File: src/rtl/data_mem_mmio.sv
// Data-side memory for the single-cycle RV32 core: word RAM plus LED and
// compare-timer registers, combinational read, edge-triggered writes.
module data_mem_mmio #(
  parameter int unsigned DEPTH_WORDS = 64,
  parameter int unsigned LED_WIDTH   = 8
) (
  input  logic                 clk,
  input  logic                 reset,
  input  logic                 mem_write,
  input  logic [31:0]          addr,
  input  logic [31:0]          wdata,
  output logic [31:0]          rdata,
  output logic [LED_WIDTH-1:0] leds,
  output logic                 timer_irq,
  output logic                 misaligned
);

  localparam int unsigned AW = $clog2(DEPTH_WORDS);

  localparam logic [31:0] LED_ADDR    = 32'h0000_1000;
  localparam logic [31:0] TCOUNT_ADDR = 32'h0000_1004;
  localparam logic [31:0] TCMP_ADDR   = 32'h0000_1008;
  localparam logic [31:0] TCTRL_ADDR  = 32'h0000_100C;

  logic [31:0]   mem [DEPTH_WORDS];
  logic [AW-1:0] idx;

  logic [31:0] count_q;
  logic [31:0] cmp_q;
  logic        en_q;
  logic        autoreload_q;
  logic        irq_en_q;
  logic        flag_q;

  logic ram_hit, led_hit, count_hit, cmp_hit, ctrl_hit;
  logic we;
  logic match;

  // Address decode; the low two bits only gate alignment
  always_comb begin
    misaligned = (addr[1:0] != 2'b00);
    idx        = addr[AW+1:2];
    ram_hit    = (addr[31:AW+2] == '0);
    led_hit    = (addr[31:2] == LED_ADDR[31:2]);
    count_hit  = (addr[31:2] == TCOUNT_ADDR[31:2]);
    cmp_hit    = (addr[31:2] == TCMP_ADDR[31:2]);
    ctrl_hit   = (addr[31:2] == TCTRL_ADDR[31:2]);
    we         = mem_write & ~misaligned;
    match      = en_q & (count_q == cmp_q);
  end

  // Load data mux; misaligned or unmapped accesses read zero
  always_comb begin
    rdata = '0;
    if (!misaligned) begin
      if (ram_hit)        rdata = mem[idx];
      else if (led_hit)   rdata = 32'(leds);
      else if (count_hit) rdata = count_q;
      else if (cmp_hit)   rdata = cmp_q;
      else if (ctrl_hit)  rdata = {28'd0, flag_q, irq_en_q, autoreload_q, en_q};
    end
  end

  assign timer_irq = flag_q & irq_en_q;

  // Register and RAM update; RAM has no reset value but shares the block so
  // that stores are dropped while reset is held low
  always_ff @(posedge clk or negedge reset) begin
    if (!reset) begin
      leds         <= '0;
      count_q      <= '0;
      cmp_q        <= '0;
      en_q         <= 1'b0;
      autoreload_q <= 1'b0;
      irq_en_q     <= 1'b0;
      flag_q       <= 1'b0;
    end else begin
      if (we && ram_hit) mem[idx] <= wdata;
      if (we && led_hit) leds <= wdata[LED_WIDTH-1:0];

      // CPU write beats increment or reload
      if (we && count_hit)      count_q <= wdata;
      else if (match && autoreload_q) count_q <= '0;
      else if (en_q)            count_q <= count_q + 32'd1;

      // Match above used the old compare value
      if (we && cmp_hit) cmp_q <= wdata;

      // New EN takes effect from the next edge
      if (we && ctrl_hit) begin
        en_q         <= wdata[0];
        autoreload_q <= wdata[1];
        irq_en_q     <= wdata[2];
      end

      // Hardware set beats write-1-clear
      if (match)                      flag_q <= 1'b1;
      else if (we && ctrl_hit && wdata[3]) flag_q <= 1'b0;
    end
  end

endmodule

File: config.mk
export PLATFORM = asap7
export DESIGN_NAME = data_mem_mmio
export DESIGN_NICKNAME = d
export VERILOG_FILES = /design/src/rtl/data_mem_mmio.sv
export SDC_FILE = /design/constraint.sdc
export NUM_CORES = 2
export LEC_CHECK = 0
export BUFFER_PORTS_ARGS = -buffer_cell BUFx4_ASAP7_75t_R
export CORE_ASPECT_RATIO = 0.8
export CORE_MARGIN = 2
export CORE_UTILIZATION = 40
export CORNER = TC
export CTS_CLUSTER_SIZE = 14
export DETAILED_ROUTE_END_ITERATION = 16
export SETUP_SLACK_MARGIN = 20.0
export SYNTH_ARGS = -nofsm -noshare
export SYNTH_HDL_FRONTEND = slang
export SYNTH_SLANG_ARGS = --single-unit
File: constraint.sdc
# times in ps, capacitances in fF
create_clock -name clk -period 433 [get_ports clk]
set_input_delay 0 -clock clk [delete_from_list [all_inputs] [get_ports clk]]
set_output_delay 0 -clock clk [all_outputs]
set_load 2 [all_outputs]
Word-level counts from Yosys, hierarchy flattened. Memories as Yosys holds them, arrays and structs flattened. Cells that the tools add are included.

Bits in writable memories: 2048. Memories kept: 1. Output and inout port bits: 42. Flip-flop bits (word level): 76. Word-level logic and storage cells: 43. Input bits: 67.

Memories: mem (depth 64, bits a word 32, read ports 1, clocked after Yosys merged registers in 0, write ports 1, RTL line 25) `logic [31:0] mem [DEPTH_WORDS];`.

Reduce and logical (&&, ||, !) cells: 12. $add $sub $neg: 1. Bitwise logic cells: 4. Equality and inequality tests: 5. Mux-type cells: 13.

Operators by type and width (number): $mux 32 (8); $eq 30x11->1 const B (4); $add 32x1->32 const B (1); $eq 32x32->1 (1); $logic_not 24->1 (1); $logic_and 1x1->1 (8); $mux 1 (4); $mux 4 (1); $reduce_bool 2->1 (2); $and 1x1->1 (3); $reduce_bool 3->1 (1); $not 1->1 (1).

Depth between registers and ports, before layout.
Depth in word-level cells: 7. Depth in mapped cells: 12. Gate-level depth less buffers: 7.

Worst setup path after synthesis. No wires, ideal clock.

Path kind: register to register. Start: register count_q[3]. End: register count_q[31]. Required time: 424.7 ps. Slack: 26.5 ps. Path buffers: 0. Setup time: 8.3 ps. Clock period less this slack: 406.5 ps. Cell stages (with the launch flop): 8. Arrival time: 398.2 ps. Cells stage by stage: DFFASRHQNx1 OR5x1 OR5x1 OR4x1 OR5x1 OR3x1 OA211x2 OA21x2.

Longest elaborated chain between the ends: 5. Elaborated cells on any way between the ends: 8. Those cells by class: add/sub: 1; eq/ne: 1; mux: 3; bitwise: 1; reduce/logical: 2.

RTL lines: start: declaration (RTL line 28) `logic [31:0] count_q;`; start signal: assignment (RTL line 82) `if (we && count_hit) count_q <= wdata;`; start signal: assignment (RTL line 84) `else if (en_q) count_q <= count_q + 32'd1;`; parallel branches: the longest is 5 deep, another holds $add 32x1->32.

Several ways; the timed one is not identified. The select of a mux whose other input is x is not followed. A chain may end at the register's enable or synchronous reset.

Final worst setup path.
Start: memory mem[55][14]. End: output rdata[14].

Longest elaborated chain between the ends: 3.

RTL lines: start: declaration (RTL line 25); $mem_v2 64x32; $mux 32 (RTL line 56) `if (ram_hit) rdata = mem[idx];`; $mux 32 (RTL line 55) `if (!misaligned) begin`; end: declaration (RTL line 12) `output logic [31:0] rdata,`.

No other way between the ends.

==> results.txt <==
MaxCap Viol Count: 0
RePlAce Congestion: 0.6140
sequential element share of the synthesized area: 42.84%
r2r setup slk: 23 ps
DRC: 0
Placed Cells: 11552
Hold Path End: mem[35][22]
Worst R2R Path Depth: 8
Max Slew Vio Count: 0
clk_skew: 7.680 ps
commonest non-fill, non-tap cell in the layout: DFFHQNx1
number of synthesized register bits: 2124
Die Wd: 71.58 um
crit-path cells: NAND2x1, OA211x2, OR3x1, OA211x2, OR4x1, BUFx6f, OA31x2, OA21x2, BUFx6f
CP Launch Point: mem[55][14]
PwrDens: 8143 nW/um^2
Hold Path Stages: 5
post-synthesis adder-cell area fraction: 0%
core area: 3627 um^2
CTS HTree Levels: 4
Final ANT Viol Nets: 0
ANT cells: 0
Max VDD drop: 4.491 mV
top_reg_cell synth: DFFHQNx1
M4 usage: 6.164%
Tcrit/Tclk final: 111.9%
xor/xnor share of the synthesized area: 0.2085%
post-synthesis simple-gate area fraction: 17.19%
Critical R2R Launch: cmp_q[15]
via count: 113162
Tot GR Track Use: 13.40%
fraction of layout cells with a size suffix above 1: 40.09%
1st-iter DRT viols: 2754
GRT overflow: 0
slowest stage delay, CP: 57 ps
Async S/R FF share, synth: 3.578%
Rel. slew slack: 0.8771%
slew at the pin with the worst max-slew slack: 317.2 ps
synthesized area: 1461 um^2
Die ar.: 4156 um^2
WHS: 22.10 ps
Startpoint Class: flop
non-filler instance count after layout: 12080
Setup-failing EPs final: 30
Initial Utilization: 40.30%
fmax: 2.064 GHz
Sw Pwr: 0.002817 W
total I/O pin count: 109
M3 Usage GRT: 24.61%
final hold vios: 0
HP Start: wdata[22]
first-pass GRT wire length: 66.25 mm
part of the power in registers: 44.4%
FF-to-FF End: count_q[13]
most frequent cells in the layout: DFFHQNx1, OA21x2, NAND2x1
Critical Path RT: 433 ps
clock share of power: 48.3%
clk buf depth: 4
final instance area: 1597 um^2
GR peak layer: M2
Worst setup EP type: output port
RSZ-0062 raised after global routing: true
vias in the first global route: 93067
largest family of logic cells by synthesized area: compound AO/OA/AOI/OAI gates
CTS Buf Count: 177
Die H: 58.06 um
worst skew pair latency: 130 ps
P_leak: 1745 nW
syn_area_per_cell: 0.1302 um^2
largest net degree at the start of global routing: 68
placed cell areas: 1490 um^2
Reg area: 626.0 um^2
wire length per cell: 4.021 um
Syn. warnings: 1
row cnt: 199
drt total wl: 48.57 mm
fill cell instance count of the final layout: 16595
PnR worst setup slack: -51.51 ps
crit path DAT: 485 ps
sw frac: 21.66%
PortBufs: 108
root buf cell: BUFx16f
Crit Path Max Fanout: 2
M2 Usage GRT: 32.76%
Netlist cell types: 42
Worst-path clk slew: 13 ps
footprint of the multi-input gates: 710.9 um^2
Logic pwr share: 7.2%
failing checks: negative setup slack
complex-gate fraction of the synthesized area: 31.19%
Util after Layout: 44.04%
WS Path Type: flop to output port
router iterations before antenna repair: 6
clk sink count: 2124
Hold/Removal Path Class: input pin to flop
run status: finished with violations
Post-Syn Instances: 11227
TritonCTS clock tree: done
HPWL Detailed: 31.67 mm
nets: 11534
P_int: 0.01019 W
Period minus WS final: 484.5 ps
Slowest-stage cell, CP: DFFHQNx1
via density per instance: 9.368
Area Overhead vs Synth: 9.292%
==> worst max-delay path: cells and delay by family (launching register included) <==
kind,cells,cell delay (ps)
compound gates,4,144
simple gates,3,95
flops,1,57
buf+inv,2,42
==> state kept, by name (all words and copies together) (netlist names) <==
register,count
flag_q,1
mem,2048
cmp_q,32
autoreload_q,1
irq_en_q,1
leds,8
count_q,32
en_q,1
==> power by group through the flow <==
stage | sequential, W | combinational, W | clock [W]
floorplan | 0.00594 | 0.000601 | 0
global route | 0.00577 | 0.000963 | 0.00646
finish | 0.00578 | 0.000942 | 0.00629
detailed placement | 0.00594 | 0.000882 | 0
CTS | 0.00578 | 0.000926 | 0.00627
global placement | 0.00594 | 0.000882 | 0
==> cell type report <==
cell class / instances / share of cell area [%]
clock inverters: 3 / 0.05568
flip-flops and latches: 2124 / 39.19
well taps: 599 / 1.094
clock buffers: 190 / 4.851
multi-input cells: 7065 / 44.51
inverters: 873 / 2.401
tie cells: 76 / 0.2081
repair buffers: 1150 / 7.690
==> how the worst max path moves through the flow <==
stage	slack, ps	depth (start not counted)	to
floorplan	26	7	count_q[31]
global placement	-3	12	rdata[30]
detailed placement	-2	12	rdata[30]
finish	-52	9	rdata[14]
CTS	-88	8	rdata[13]
global route	-76	8	rdata[13]
==> stage by stage <==
step                      power, W  setup slack, ps  TNS (ps)
after floorplan           0.006539            26.50         0
after global placement    0.006820           -3.066    -5.123
after detailed placement  0.006820           -2.421    -5.168
after CTS                  0.01298           -88.14     -1436
after global routing       0.01319           -76.09     -1126
final                      0.01301           -51.51    -724.5
==> routing by layer <==
layer | routed length (um) | vias up | share of wire [%]
M1 | - | 38472 | -
M2 | 18120 | 64321 | 37
M3 | 21060 | 9586 | 43
M4 | 8103 | 759 | 17
M5 | 1186 | 24 | 2.4
M6 | 97 | 0 | 0.20
M7 | 0 | - | 0
==> cells in the mapped netlist (22+ instances only) <==
cell type | count | area, um^2
AND3x1 | 195 | 17.06
NOR2x1 | 93 | 8.136
OA21x2 | 2045 | 208.7
INVx1 | 873 | 38.19
BUFx2 | 1093 | 79.68
AOI21x1 | 40 | 4.666
OA22x2 | 50 | 7.290
OA222x2 | 74 | 12.95
AO222x2 | 77 | 13.47
OR4x1 | 50 | 5.103
OA211x2 | 582 | 67.88
OAI22x1 | 91 | 13.27
AO221x1 | 124 | 18.08
DFFASRHQNx1 | 76 | 28.81
OR3x1 | 193 | 16.88
AO21x1 | 900 | 78.73
NAND2x1 | 1945 | 170.1
DFFHQNx1 | 2048 | 597.2
OR2x2 | 144 | 12.60
OAI21x1 | 108 | 12.60
AND2x2 | 181 | 15.83
AO32x1 | 22 | 2.566
BUFx3 | 46 | 4.024
==> cell families (layout without fill, tap and decap cells) <==
family | Yosys count | in the layout
other cells | 1 | 76
compound gates | 4202 | 4202
buf+inv | 2037 | 2216
xor+xnor | 19 | 19
simple gates | 2844 | 2844
flops | 2124 | 2124
==> repair_timing <==
| action | CTS | global route |
|---|---|---|
| setup endpoints to repair | 32 | 40 |
| hold buffers | 238 | 0 |
| hold endpoints to repair | 2118 | 0 |
| setup buffers | 69 | 28 |
| pin swaps | 128 | 64 |
No activity file was read; power rests on OpenSTA's default activity.
